**config.mk**
```make
export PLATFORM = ihp-sg13g2
export DESIGN_NAME = z80_io_sequencer
export DESIGN_NICKNAME = d
export VERILOG_FILES = /design/src/rtl/z80_io_pkg.sv /design/src/rtl/io_cycle_detect.sv /design/src/rtl/z80_io_sequencer.sv
export SDC_FILE = /design/constraint.sdc
export NUM_CORES = 1
export LEC_CHECK = 0
export BUFFER_PORTS_ARGS = -buffer_cell sg13g2_buf_2
export CORE_MARGIN = 25
export CORE_UTILIZATION = 48
export DETAILED_ROUTE_END_ITERATION = 10
export GPL_TIMING_DRIVEN = 0
export PLACE_DENSITY = 0.73
export SYNTH_ARGS = -nofsm -noshare
export SYNTH_HDL_FRONTEND = slang
export SYNTH_SLANG_ARGS = --single-unit
export TNS_END_PERCENT = 100
```
**constraint.sdc**
```tcl
create_clock -name clock -period 1.3 [get_ports clock]
set_input_delay 0.065 -clock clock [delete_from_list [all_inputs] [get_ports clock]]
set_output_delay 0.065 -clock clock [all_outputs]
set_load 0.05 [all_outputs]
```
**src/rtl/z80_io_pkg.sv**
```systemverilog
// Shared types and defaults for the Z80 I/O cycle sequencer on the T35 board.
package z80_io_pkg;

   typedef enum logic [2:0] {
      IDLE    = 3'd0,
      LATCH   = 3'd1,
      LOCAL   = 3'd2,
      BUS     = 3'd3,
      RELEASE = 3'd4
   } io_state_t;

   typedef enum logic {
      DIR_RD = 1'b0,
      DIR_WR = 1'b1
   } io_dir_t;

   localparam int DEF_LOCAL_WAITS   = 1;
   localparam int DEF_BUS_MIN_WAITS = 2;
   localparam int DEF_BUS_TIMEOUT   = 255;

endpackage

```
**src/rtl/io_cycle_detect.sv**
```systemverilog
// Registers the Z80 control pins and flags the start of an IORQ read/write cycle.
module io_cycle_detect
   import z80_io_pkg::*;
(
   input  logic    clock,
   input  logic    reset,
   input  logic    iorq_n,
   input  logic    rd_n,
   input  logic    wr_n,
   input  logic    m1_n,
   output logic    start,
   output io_dir_t dir
);

   logic iorq_n_p0, iorq_n_p1;
   logic rd_n_p0, wr_n_p0, m1_n_p0;

   // Stage p0: input register; p1: previous IORQ for edge detection.
   // IORQ history resets low so a pin still held low after reset is not an edge.
   always_ff @(posedge clock) begin
      if (reset) begin
         iorq_n_p0 <= 1'b0;
         iorq_n_p1 <= 1'b0;
         rd_n_p0   <= 1'b1;
         wr_n_p0   <= 1'b1;
         m1_n_p0   <= 1'b1;
      end else begin
         iorq_n_p0 <= iorq_n;
         iorq_n_p1 <= iorq_n_p0;
         rd_n_p0   <= rd_n;
         wr_n_p0   <= wr_n;
         m1_n_p0   <= m1_n;
      end
   end

   assign start = iorq_n_p1 & ~iorq_n_p0 & m1_n_p0 & (rd_n_p0 ^ wr_n_p0);
   assign dir   = wr_n_p0 ? DIR_RD : DIR_WR;

endmodule

```
**src/rtl/z80_io_sequencer.sv**
```systemverilog
// Z80 I/O cycle sequencer: holds WAIT while a T35-internal or S100 port serves the access.
module z80_io_sequencer
   import z80_io_pkg::*;
#(
   parameter int LOCAL_WAITS   = DEF_LOCAL_WAITS,
   parameter int BUS_MIN_WAITS = DEF_BUS_MIN_WAITS,
   parameter int BUS_TIMEOUT   = DEF_BUS_TIMEOUT
) (
   input  logic       clock,
   input  logic       reset,
   input  logic       iorq_n,
   input  logic       rd_n,
   input  logic       wr_n,
   input  logic       m1_n,
   input  logic [7:0] address,
   input  logic [7:0] cpu_dout,
   input  logic       local_sel,
   input  logic       s100_rdy,
   output logic       wait_n,
   output logic [7:0] port_addr,
   output logic [7:0] wr_data,
   output logic       io_rd_strb,
   output logic       io_wr_strb,
   output logic       s100_cycle,
   output logic       busy,
   output logic       timeout_err
);

   localparam logic [3:0] LOCAL_WAITS_C   = 4'(LOCAL_WAITS);
   localparam logic [3:0] BUS_MIN_WAITS_C = 4'(BUS_MIN_WAITS);
   localparam logic [7:0] BUS_TIMEOUT_C   = 8'(BUS_TIMEOUT);

   function automatic logic [3:0] sat_inc4(input logic [3:0] v);
      return (v == 4'hF) ? v : v + 4'd1;
   endfunction

   function automatic logic [7:0] sat_inc8(input logic [7:0] v);
      return (v == 8'hFF) ? v : v + 8'd1;
   endfunction

   io_state_t  state, state_nxt;
   io_dir_t    dir, dir_q;
   logic       start, local_q;
   logic [3:0] wait_cnt;
   logic [7:0] to_cnt;
   logic       first_clk, rdy_ok, to_hit;

   io_cycle_detect u_detect (
      .clock  (clock),
      .reset  (reset),
      .iorq_n (iorq_n),
      .rd_n   (rd_n),
      .wr_n   (wr_n),
      .m1_n   (m1_n),
      .start  (start),
      .dir    (dir)
   );

   // wait_cnt counts clocks spent in LOCAL/BUS; to_cnt holds clocks elapsed in BUS.
   assign first_clk = (wait_cnt == 4'd0);
   assign rdy_ok    = s100_rdy && (wait_cnt >= BUS_MIN_WAITS_C);
   assign to_hit    = (to_cnt >= BUS_TIMEOUT_C);

   always_ff @(posedge clock) begin
      if (reset) state <= IDLE;
      else       state <= state_nxt;
   end

   always_comb begin
      state_nxt = state;
      case (state)
         IDLE:    if (start) state_nxt = LATCH;
         LATCH:   state_nxt = local_q ? LOCAL : BUS;
         LOCAL:   if (wait_cnt >= LOCAL_WAITS_C) state_nxt = RELEASE;
         BUS:     if (rdy_ok || to_hit) state_nxt = RELEASE;
         RELEASE: if (iorq_n) state_nxt = IDLE;
         default: state_nxt = IDLE;
      endcase
   end

   always_ff @(posedge clock) begin
      if (reset) begin
         port_addr   <= 8'd0;
         wr_data     <= 8'd0;
         dir_q       <= DIR_RD;
         local_q     <= 1'b0;
         wait_cnt    <= 4'd0;
         to_cnt      <= 8'd0;
         timeout_err <= 1'b0;
      end else begin
         if (state == IDLE && start) begin
            port_addr <= address;
            dir_q     <= dir;
            local_q   <= local_sel;
            if (dir == DIR_WR) wr_data <= cpu_dout;
         end
         if (state == LOCAL || state == BUS) wait_cnt <= sat_inc4(wait_cnt);
         else                                wait_cnt <= 4'd0;
         if (state == LATCH)    to_cnt <= 8'd1;
         else if (state == BUS) to_cnt <= sat_inc8(to_cnt);
         else                   to_cnt <= 8'd0;
         // RDY arriving on the timeout clock wins over the timeout.
         if (state == BUS && to_hit && !rdy_ok) timeout_err <= 1'b1;
      end
   end

   always_comb begin
      wait_n     = 1'b1;
      io_rd_strb = 1'b0;
      io_wr_strb = 1'b0;
      s100_cycle = 1'b0;
      busy       = 1'b1;
      case (state)
         IDLE:  busy = 1'b0;
         LATCH: wait_n = 1'b0;
         LOCAL: begin
            wait_n     = 1'b0;
            io_rd_strb = first_clk && (dir_q == DIR_RD);
            io_wr_strb = first_clk && (dir_q == DIR_WR);
         end
         BUS: begin
            wait_n     = 1'b0;
            s100_cycle = 1'b1;
            io_rd_strb = first_clk && (dir_q == DIR_RD);
            io_wr_strb = first_clk && (dir_q == DIR_WR);
         end
         RELEASE: ;
         default: busy = 1'b0;
      endcase
   end

endmodule

```
==> impl_metrics.tcl, run 1 <==
set metrics [dict create \
    outcome "finished clean" \
    leakage_nw 153 \
    slew_headroom_pct 90.8 \
    crit_type "flip-flop to flip-flop" \
    tapCellCount 0 \
    yosysTopAreaCell "dfrbpq_1" \
    grt_max_degree 9 \
    routabilityCongestion 0.503 \
    synth-warning-count 1 \
    clock.fmax_ghz 0.829 \
    insertion_delay_ns 0.23 \
    portBuffers 45 \
    drc 0 \
    syn_area_um2 3420 \
    final_cells 309 \
    synth-main-ff-cell "dfrbpq_1" \
    die_h_um 134 \
    cp-end-kind "flip-flop" \
    rsz0062_at_grt "false" \
    synth_xor_area_share_pct 1.27 \
    rows 21 \
    antenna_found_initial 0 \
    ir_drop_uv 4340 \
    n_antenna_cell 0 \
    grt-ovfl-total 0 \
    cp_max_fo 8 \
    cts_buffers 9 \
    crit_path_top_delay_cell "dfrbpq_2" \
    core-area_um2 6630 \
    dieArea_um2 18100 \
    vias_per_cell 5.14 \
    cts_root_buf "buf_4" \
    cts_sinks 39 \
    clk_pin_slew_ns 0.04 \
    synth-seq-cells 39 \
    slew_viol_final 0 \
    grt_pass1_wl_um 10200 \
    finalCritPeriodShare_pct 92.8 \
    power.density_nw_per_um2 590 \
    cp-start-kind "flip-flop" \
    syn_to_final_growth_pct 35.8 \
    cp.arrival_ns 1.31 \
    cts_tree "built" \
    tns_ns 0 \
    hold_class "input port to flip-flop" \
    synth.top_cell.area_share_pct 55.8 \
    path_common_cell "buf_8" \
    critPathMaxStageDelay_ns 0.20 \
    cap_violations 0 \
    track_usage_pct 5.25 \
    yosysSeqAreaShare_pct 55.8 \
    synth.area.mux_share_pct 0.530 \
    critPathRequiredTime_ns 1.40 \
    yosys.area_share.simple_pct 21.4 \
    drt-initial-drc-count 109 \
    fin_worst_skew_ns 0.00446 \
    fanout_violations 0 \
    synth_area_leaders "dfrbpq_1 56%, a21oi_1 8.5%, nand2_1 5.3%, nand3_1 3.4%, o21ai_1 2.9%" \
    post-synth-top-count-cell "dfrbpq_1" \
    start_util_pct 51.6 \
    postRouteAntennaNets 0 \
    first_global_vias 1638 \
    drtPass1Iterations 4 \
    synth_common_cells "39 x dfrbpq_1, 32 x a21oi_1, 25 x nand2_1" \
    finalCriticalPeriod_ns 1.21 \
    worstMarginPinSlew_ns 0.230 \
    worstPathCellList "buf_16 > buf_8 > xor2_1 > nand4_1 > buf_4 > buf_8 > buf_4 > buf_8 > nand2_1 > a21oi_1" \
    num_vias 1587 \
    drt_wl_total_um 6680 \
    finalSetupViolCount 0 \
    dp_hpwl_um 5060 \
    hold_viol 0 \
    synth_compound_area_share_pct 13.8 \
    wire_per_inst_um 21.6 \
    syn_inst 192 \
    dp_cells 285 \
    multi_input_area_um2 1270 \
    register_area_um2 1910 \
    cts_max_path_buffers 2 \
    nets 334 \
    fillers 321 \
    io_pins 46 \
    die_w_um 134 \
    layout-drive-gt1-share_pct 24.3 \
    htreeDepth 3 \
    synth_comb_area_leader "simple AND/OR/NAND/NOR gates" \
    yosysUniqueCellTypes 32 \
    syn_area_per_cell_um2 17.8 \
]
area by class of cell:
class / instances / share of cell area, %
sequential: 39 / 41.2
timing repair buffer: 71 / 18.3
tie: 39 / 6.09
multi-input combinational: 134 / 27.4
buffer: 7 / 3.04
clock buffer: 9 / 2.81
clock inverter: 1 / 0.117
inverter: 9 / 1.09
critical path: cells and delay by family, from the launching register on:
| family | cells | cell delay (ns) |
|---|---|---|
| buffers and inverters | 6 | 0.49 |
| DFF | 1 | 0.20 |
| and+or+nand+nor | 2 | 0.19 |
| xor gates and xnor gates | 1 | 0.14 |
| AOI/OAI and AO/OA | 1 | 0.05 |
layer usage:
metal   vias to the layer above  wire length [um]  part of all wire [%]  global-route usage [%]
Metal5                        -                 0                     0                       0
Metal4                        0               133                   2.0                       0
Metal2                      675              3670                    55                    13.9
Metal1                      888                 -                     -                       -
Metal3                       24              2880                    43                    7.81
metrics by stage:
| step | util (%) | worst slack (ns) | hold WS, ns | cell area (um^2) | power (mW) |
|---|---|---|---|---|---|
| final | 70.1 | 0.0933 | 0.0102 | 4650 | 2.74 |
| after global routing | 70.1 | 0.00694 | -0.00511 | 4650 | 2.85 |
| after CTS | 68.1 | 0.0180 | 0.000251 | 4510 | 2.73 |
| after detailed placement | 63.0 | -0.448 | 0.229 | 4180 | 2.17 |
| after global placement | 61.9 | 0.218 | 0.228 | 4110 | 2.15 |
| after floorplan | - | 0.289 | 0.155 | 3700 | 2.04 |
flip-flops by register name, summed over array words and instances, names as in the netlist, 3 cells and up:
| name | cells |
|---|---|
| port_addr | 8 |
| to_cnt | 8 |
| wr_data | 8 |
| wait_cnt | 4 |
| state | 3 |
cell families (layout without fill, tap and decap cells):
family          count (synthesis)  after routing
mux                             1              1
flops                          39             39
xor+xnor                        3              3
other cells                     1             39
buf+inv                        18             97
simple gates                   81             81
compound gates                 49             49
power breakdown:
| group | switching [mW] | internal, mW |
|---|---|---|
| Combinational | 0.273 | 0.229 |
| Sequential | 0.0353 | 1.68 |
| Clock | 0.267 | 0.256 |
| Total | 0.575 | 2.17 |
layout by cell type (no fill, tap or decap):
cell,netlist,final
dfrbpq_1,39,37
inv_1,8,9
nor2_1,9,9
nor4_1,1,1
nand2_1,25,25
nor2b_1,6,4
buf_4,2,11
a221oi_1,3,3
nand3_1,13,13
or3_1,1,1
nand4_1,1,1
a21oi_1,32,32
and4_2,0,1
and3_1,2,2
dlygate4sd3_1,0,13
o21ai_1,11,11
or2_2,3,3
xor2_1,1,1
dfrbpq_2,0,2
inv_2,1,1
buf_8,2,6
buf_2,0,44
nor2b_2,0,2
buf_16,2,3
and4_1,3,2
nand2b_2,1,1
nor4_2,1,1
or2_1,4,4
nand2b_1,2,2
nand3b_1,1,1
nor3_1,5,5
xnor2_1,2,2
tiehi,1,39
a21o_1,3,3
and2_1,3,3
mux2_1,1,1
buf_1,3,10
final timing paths:
kind                                    start                   endpoint  slack [ns]  cells after the start
hold reg to reg      timeout_err$_SDFFE_PP0P_   timeout_err$_SDFFE_PP0P_        0.28                      2
setup reg to reg  u_detect.wr_n_p0$_SDFF_PP1_  port_addr[5]$_SDFFE_PP0P_        0.09                     10
setup / recovery  u_detect.wr_n_p0$_SDFF_PP1_  port_addr[5]$_SDFFE_PP0P_        0.09                     10
hold / removal                      local_sel       local_q$_SDFFE_PP0P_        0.01                      3
timing repair:
| item | in CTS | in global routing |
|---|---|---|
| setup buffers | 2 | 1 |
| resized for setup | 17 | 9 |
| endpoints found under the setup margin | 21 | 11 |
| pin swaps | 4 | 2 |
| hold buffers | 7 | 6 |
| endpoints found under the hold margin | 7 | 6 |
(Power assumes the default switching activity.)
==> run 2: changes to the inputs <==
--- a/config.mk
+++ b/config.mk
@@ -6,6 +6,7 @@
 export NUM_CORES = 1
 export LEC_CHECK = 0
 export BUFFER_PORTS_ARGS = -buffer_cell sg13g2_buf_2
+export CORE_ASPECT_RATIO = 0.7
 export CORE_MARGIN = 25
 export CORE_UTILIZATION = 48
 export DETAILED_ROUTE_END_ITERATION = 10
==> impl_metrics.tcl, run 2 (same netlist as run 1, synthesis figures left out) <==
set metrics [dict create \
    r2r_slack_ns 0.09 \
    pre_cts_ws_ns -0.469 \
    insertion_delay_ns 0.22 \
    slew_viol_final 0 \
    grt_pass1_wl_um 10500 \
    hold_start "local_sel" \
    wire_per_inst_um 21.9 \
    tns_ns 0 \
    r2r-end "port_addr[0]$_SDFFE_PP0P_" \
    htreeDepth 3 \
    drtPass1Iterations 4 \
    dp_hpwl_um 5230 \
    cp-start-kind "flip-flop" \
    cts_sinks 39 \
    final_common_cell "buf_2" \
    dr_wl_metal4_um 80 \
    holdPathStages 3 \
    clock.fmax_ghz 0.825 \
    layout_common_cells "43 x buf_2, 39 x tiehi, 37 x dfrbpq_1, 31 x a21oi_1, 24 x nand2_1" \
    critPathMaxStageDelay_ns 0.20 \
    portBuffers 45 \
    start_util_pct 50.1 \
    drc 0 \
    drt-initial-drc-count 77 \
    crit_path_top_delay_cell "dfrbpq_2" \
    pwr-share-seq_pct 63.2 \
    hold_path_end "local_q$_SDFFE_PP0P_" \
    p_comb_share_pct 18.1 \
    cts_buffers 9 \
    grt_max_degree 9 \
    outcome "finished clean" \
    fin_ws_ns 0.0874 \
    layout-drive-gt1-share_pct 25.2 \
    power.density_nw_per_um2 595 \
    postRouteAntennaNets 0 \
    internal-power_mw 2.16 \
    io_pins 46 \
    fin_worst_skew_ns 0.00419 \
    finalCritPeriodShare_pct 93.3 \
    first_global_vias 1653 \
    n_antenna_cell 0 \
    rows 18 \
    num_vias 1581 \
    p_switching_uw 557 \
    p_total_mw 2.71 \
    worstMarginPinSlew_ns 0.236 \
    drt_wl_total_um 6690 \
    dieArea_um2 18200 \
    p_clk_share_pct 18.7 \
    hold_viol 0 \
    core-area_um2 6830 \
    worstPathCellList "buf_16 > buf_8 > xor2_1 > nand4_1 > buf_4 > buf_8 > buf_4 > buf_8 > nand2_1 > a21oi_1" \
    cts_max_path_buffers 2 \
    reg_top3 "port_addr (8), to_cnt (8), wr_data (8)" \
    fillers 340 \
    switching_share_pct 20.5 \
    tapCellCount 0 \
    cp.arrival_ns 1.31 \
    wl_metal3_um 2850 \
    ir_drop_uv 6860 \
    fin_util_pct 66.8 \
    slew_headroom_pct 90.6 \
    cp-end-kind "flip-flop" \
    antenna_found_initial 0 \
    cts_root_buf "buf_4" \
    holdWs_ns 0.0130 \
    finalSetupViolCount 0 \
    vias_per_cell 5.18 \
    finalCriticalPeriod_ns 1.21 \
    nets 330 \
    rr_worst_depth 10 \
    cts_tree "built" \
    clk_pin_slew_ns 0.04 \
    path_common_cell "buf_8" \
    critPathRequiredTime_ns 1.40 \
    wl_metal2_um 3760 \
    crit_type "flip-flop to flip-flop" \
    leakage_nw 168 \
    fanout_violations 0 \
    r2r-start "u_detect.wr_n_p0$_SDFF_PP1_" \
    track_usage_pct 5.34 \
    rsz0062_at_grt "false" \
    grt-ovfl-total 0 \
    syn_to_final_growth_pct 33.3 \
    die_h_um 121 \
    cp_max_fo 8 \
    routabilityCongestion 0.507 \
    cap_violations 0 \
    hold_class "input port to flip-flop" \
    die_w_um 151 \
]
-- run 2: layout make-up --
type                            count  area, um^2  share of cell area, %
Sequential cell                    39        1910                   42.0
Tie cell                           39         283                   6.21
Multi-Input combinational cell    134        1280                   28.0
Inverter                            9        50.8                   1.11
Buffer                              8         165                   3.62
Clock buffer                        9         131                   2.86
Clock inverter                      1        5.44                  0.119
Timing Repair Buffer               66         733                   16.1
-- run 2: routing by layer --
layer / vias up / GRT usage, % / part of all wire (%)
Metal5: - / 0 / 0
Metal4: 0 / 0 / 1.2
Metal3: 23 / 8.30 / 43
Metal2: 676 / 13.7 / 56
Metal1: 882 / - / -
-- run 2: power by group through the flow --
stage | registers [mW] | clock network (mW) | logic (mW)
2_1_floorplan | 1.73 | 0 | 0.308
3_3_place_gp | 1.73 | 0 | 0.422
3_5_place_dp | 1.73 | 0 | 0.437
4_1_cts | 1.71 | 0.529 | 0.461
5_1_grt | 1.72 | 0.575 | 0.533
6_report | 1.72 | 0.508 | 0.491
-- run 2: worst max path at each step --
stage	from	to	slack, ns	cells after the start
floorplan	state[2]$_SDFFE_PP0P_	io_rd_strb	0.29	4
global placement	u_detect.wr_n_p0$_SDFF_PP1_	port_addr[0]$_SDFFE_PP0P_	0.22	7
CTS	state[2]$_SDFFE_PP0P_	io_wr_strb	0.01	6
detailed placement	u_detect.wr_n_p0$_SDFF_PP1_	port_addr[0]$_SDFFE_PP0P_	-0.47	10
finish	u_detect.wr_n_p0$_SDFF_PP1_	port_addr[0]$_SDFFE_PP0P_	0.09	10
global route	state[2]$_SDFFE_PP0P_	io_rd_strb	0.002	6
-- run 2: what timing repair did --
item,in CTS,in global routing
hold buffers,5,1
hold endpoints to repair,5,1
setup buffers,2,4
setup endpoints to repair,21,14
pin swaps,4,2
gates resized for setup,13,14
-- run 2: through the flow --
step / std cells / cell area (um^2)
2_1_floorplan: 230 / 3700
3_3_place_gp: 275 / 4110
3_5_place_dp: 285 / 4180
4_1_cts: 301 / 4440
5_1_grt: 305 / 4560
6_report: 305 / 4560
-- run 2: critical path: cells and delay by family, from the launching register on --
family                 cells  cell delay [ns]
AO/OA/AOI/OAI              1             0.06
XOR/XNOR                   1             0.14
buffers and inverters      6             0.51
flip-flops                 1             0.20
AND/OR/NAND/NOR            2             0.18
==> run 3: changes to the inputs <==
--- a/config.mk
+++ b/config.mk
@@ -6,12 +6,13 @@
 export NUM_CORES = 1
 export LEC_CHECK = 0
 export BUFFER_PORTS_ARGS = -buffer_cell sg13g2_buf_2
+export CAP_MARGIN = 10
 export CORE_ASPECT_RATIO = 0.7
 export CORE_MARGIN = 25
 export CORE_UTILIZATION = 48
 export DETAILED_ROUTE_END_ITERATION = 10
 export GPL_TIMING_DRIVEN = 0
-export PLACE_DENSITY = 0.73
+export PLACE_DENSITY_LB_ADDON = 0.2
 export SYNTH_ARGS = -nofsm -noshare
 export SYNTH_HDL_FRONTEND = slang
 export SYNTH_SLANG_ARGS = --single-unit
==> impl_metrics.tcl, run 3 (same netlist as run 1, synthesis figures left out) <==
set metrics [dict create \
    outcome "finished clean" \
    worstMarginPinSlew_ns 0.277 \
    ir_drop_uv 3880 \
    fin_util_pct 67.5 \
    cp_max_fo 8 \
    layout_common_cells "43 x buf_2, 39 x tiehi, 37 x dfrbpq_1, 31 x a21oi_1, 25 x nand2_1" \
    cts_root_buf "buf_4" \
    fanout_violations 0 \
    first_global_vias 1708 \
    crit_path_top_delay_cell "dfrbpq_2" \
    vias_per_cell 5.21 \
    io_pins 46 \
    dieArea_um2 18200 \
    cts_tree "built" \
    num_vias 1606 \
    final_cell_area_um2 4610 \
    dp_hpwl_um 5370 \
    cp-end-kind "flip-flop" \
    clk_pin_slew_ns 0.04 \
    leakage_nw 167 \
    cts_max_path_buffers 2 \
    hold_class "input port to flip-flop" \
    cts_buffers 9 \
    die_h_um 121 \
    drt_wl_total_um 6990 \
    cts_sinks 39 \
    fin_worst_skew_ns 0.00263 \
    syn_to_final_growth_pct 34.7 \
    rsz0062_at_grt "false" \
    tapCellCount 0 \
    htreeDepth 3 \
    power.density_nw_per_um2 594 \
    n_antenna_cell 0 \
    critPathBufInv 6 \
    reg_top3 "port_addr (8), to_cnt (8), wr_data (8)" \
    portBuffers 45 \
    finalSetupViolCount 0 \
    die_w_um 151 \
    core-area_um2 6830 \
    crit_type "flip-flop to flip-flop" \
    grt_max_degree 9 \
    post_dp_cell_area_um2 4180 \
    grt_pass1_wl_um 10800 \
    slew_viol_final 0 \
    postRouteAntennaNets 0 \
    critPathMaxStageDelay_ns 0.20 \
    final_common_cell "buf_2" \
    grt-ovfl-total 0 \
    insertion_delay_ns 0.22 \
    slew_headroom_pct 89.0 \
    worstPathCellList "buf_16 > buf_8 > xor2_1 > nand4_1 > buf_4 > buf_8 > buf_4 > buf_8 > nand2_1 > a21oi_2" \
    finalCritPeriodShare_pct 97.1 \
    antenna_found_initial 0 \
    drc 0 \
    track_usage_pct 5.46 \
    layout-drive-gt1-share_pct 24.7 \
    cp.arrival_ns 1.37 \
    path_common_cell "buf_8" \
    finalCriticalPeriod_ns 1.26 \
    cap_violations 0 \
    wire_per_inst_um 22.7 \
    routabilityCongestion 0.517 \
    nets 333 \
    drt-initial-drc-count 83 \
    start_util_pct 50.1 \
    hold_viol 0 \
    cp-start-kind "flip-flop" \
    critPathRequiredTime_ns 1.40 \
    critical_path.top_delay_family "buffers and inverters" \
    drtPass1Iterations 4 \
    clock.fmax_ghz 0.792 \
    rows 18 \
]
==> run 3: cell types whose count changed in the layout (fill, tap and decap cells not counted) <==
| cell | change |
|---|---|
| and4_1 | +1 |
| and4_2 | -1 |
| buf_1 | -1 |
| buf_4 | +1 |
| buf_8 | -1 |
| dlygate4sd3_1 | +4 |
| nand2_1 | +1 |
| nand2_2 | -1 |
| nor2b_1 | -1 |
| nor2b_2 | +1 |
==> run 3: repair_timing <==
action	4_1_cts	5_1_grt
pin swaps	4	3
endpoints found under the hold margin	7	3
cloned	0	0
hold buffers	7	3
gates resized for setup	15	10
setup endpoints to repair	20	10
setup buffers	2	2
==> run 3: final timing paths <==
path,depth (start not counted),end,slack (ns),startpoint
worst max-delay path,10,port_addr[5]$_SDFFE_PP0P_,0.04,u_detect.wr_n_p0$_SDFF_PP1_
worst min-delay path,3,local_q$_SDFFE_PP0P_,0.01,local_sel
worst max register to register,10,port_addr[5]$_SDFFE_PP0P_,0.04,u_detect.wr_n_p0$_SDFF_PP1_
worst min register to register,2,timeout_err$_SDFFE_PP0P_,0.28,timeout_err$_SDFFE_PP0P_
==> run 3: final cells by class <==
type,count,area (um^2)
Inverter,9,50.8
Sequential cell,39,1910
Buffer,8,165
Timing Repair Buffer,69,782
Clock inverter,1,5.44
Fill cell,336,2220
Clock buffer,9,131
Multi-Input combinational cell,134,1280
Tie cell,39,283
==> run 3: metal layers <==
metal,global-route usage (%),wire [um],up-vias
Metal5,0,0,-
Metal4,0.103,126,0
Metal3,8.77,3050,19
Metal2,13.5,3810,707
Metal1,-,-,880
==> run 3: worst register-to-register path, stage delays in order (launching register included) <==
cell      delay (ns)
dfrbpq_2        0.20
buf_16          0.07
buf_8           0.08
xor2_1          0.16
nand4_1         0.15
buf_4           0.12
buf_8           0.08
buf_4           0.08
buf_8           0.08
nand2_1         0.05
a21oi_2         0.05
==> run 3: metrics by stage <==
stage	worst slack, ns	instances	hold slack [ns]	power, mW	TNS [ns]
after floorplan	0.289	230	0.155	2.04	0
after global placement	0.223	275	0.230	2.16	0
after detailed placement	-0.467	285	0.234	2.17	-5.61
after CTS	0.0113	304	0.000696	2.72	0
after global routing	0.00165	308	0.00168	2.84	0
final	0.0373	308	0.0104	2.74	0
==> run 3: power breakdown <==
group,switching [mW],internal [mW],total [mW]
logic,0.278,0.225,0.503
registers,0.0365,1.68,1.72
clock network,0.262,0.256,0.518
total,0.576,2.16,2.74
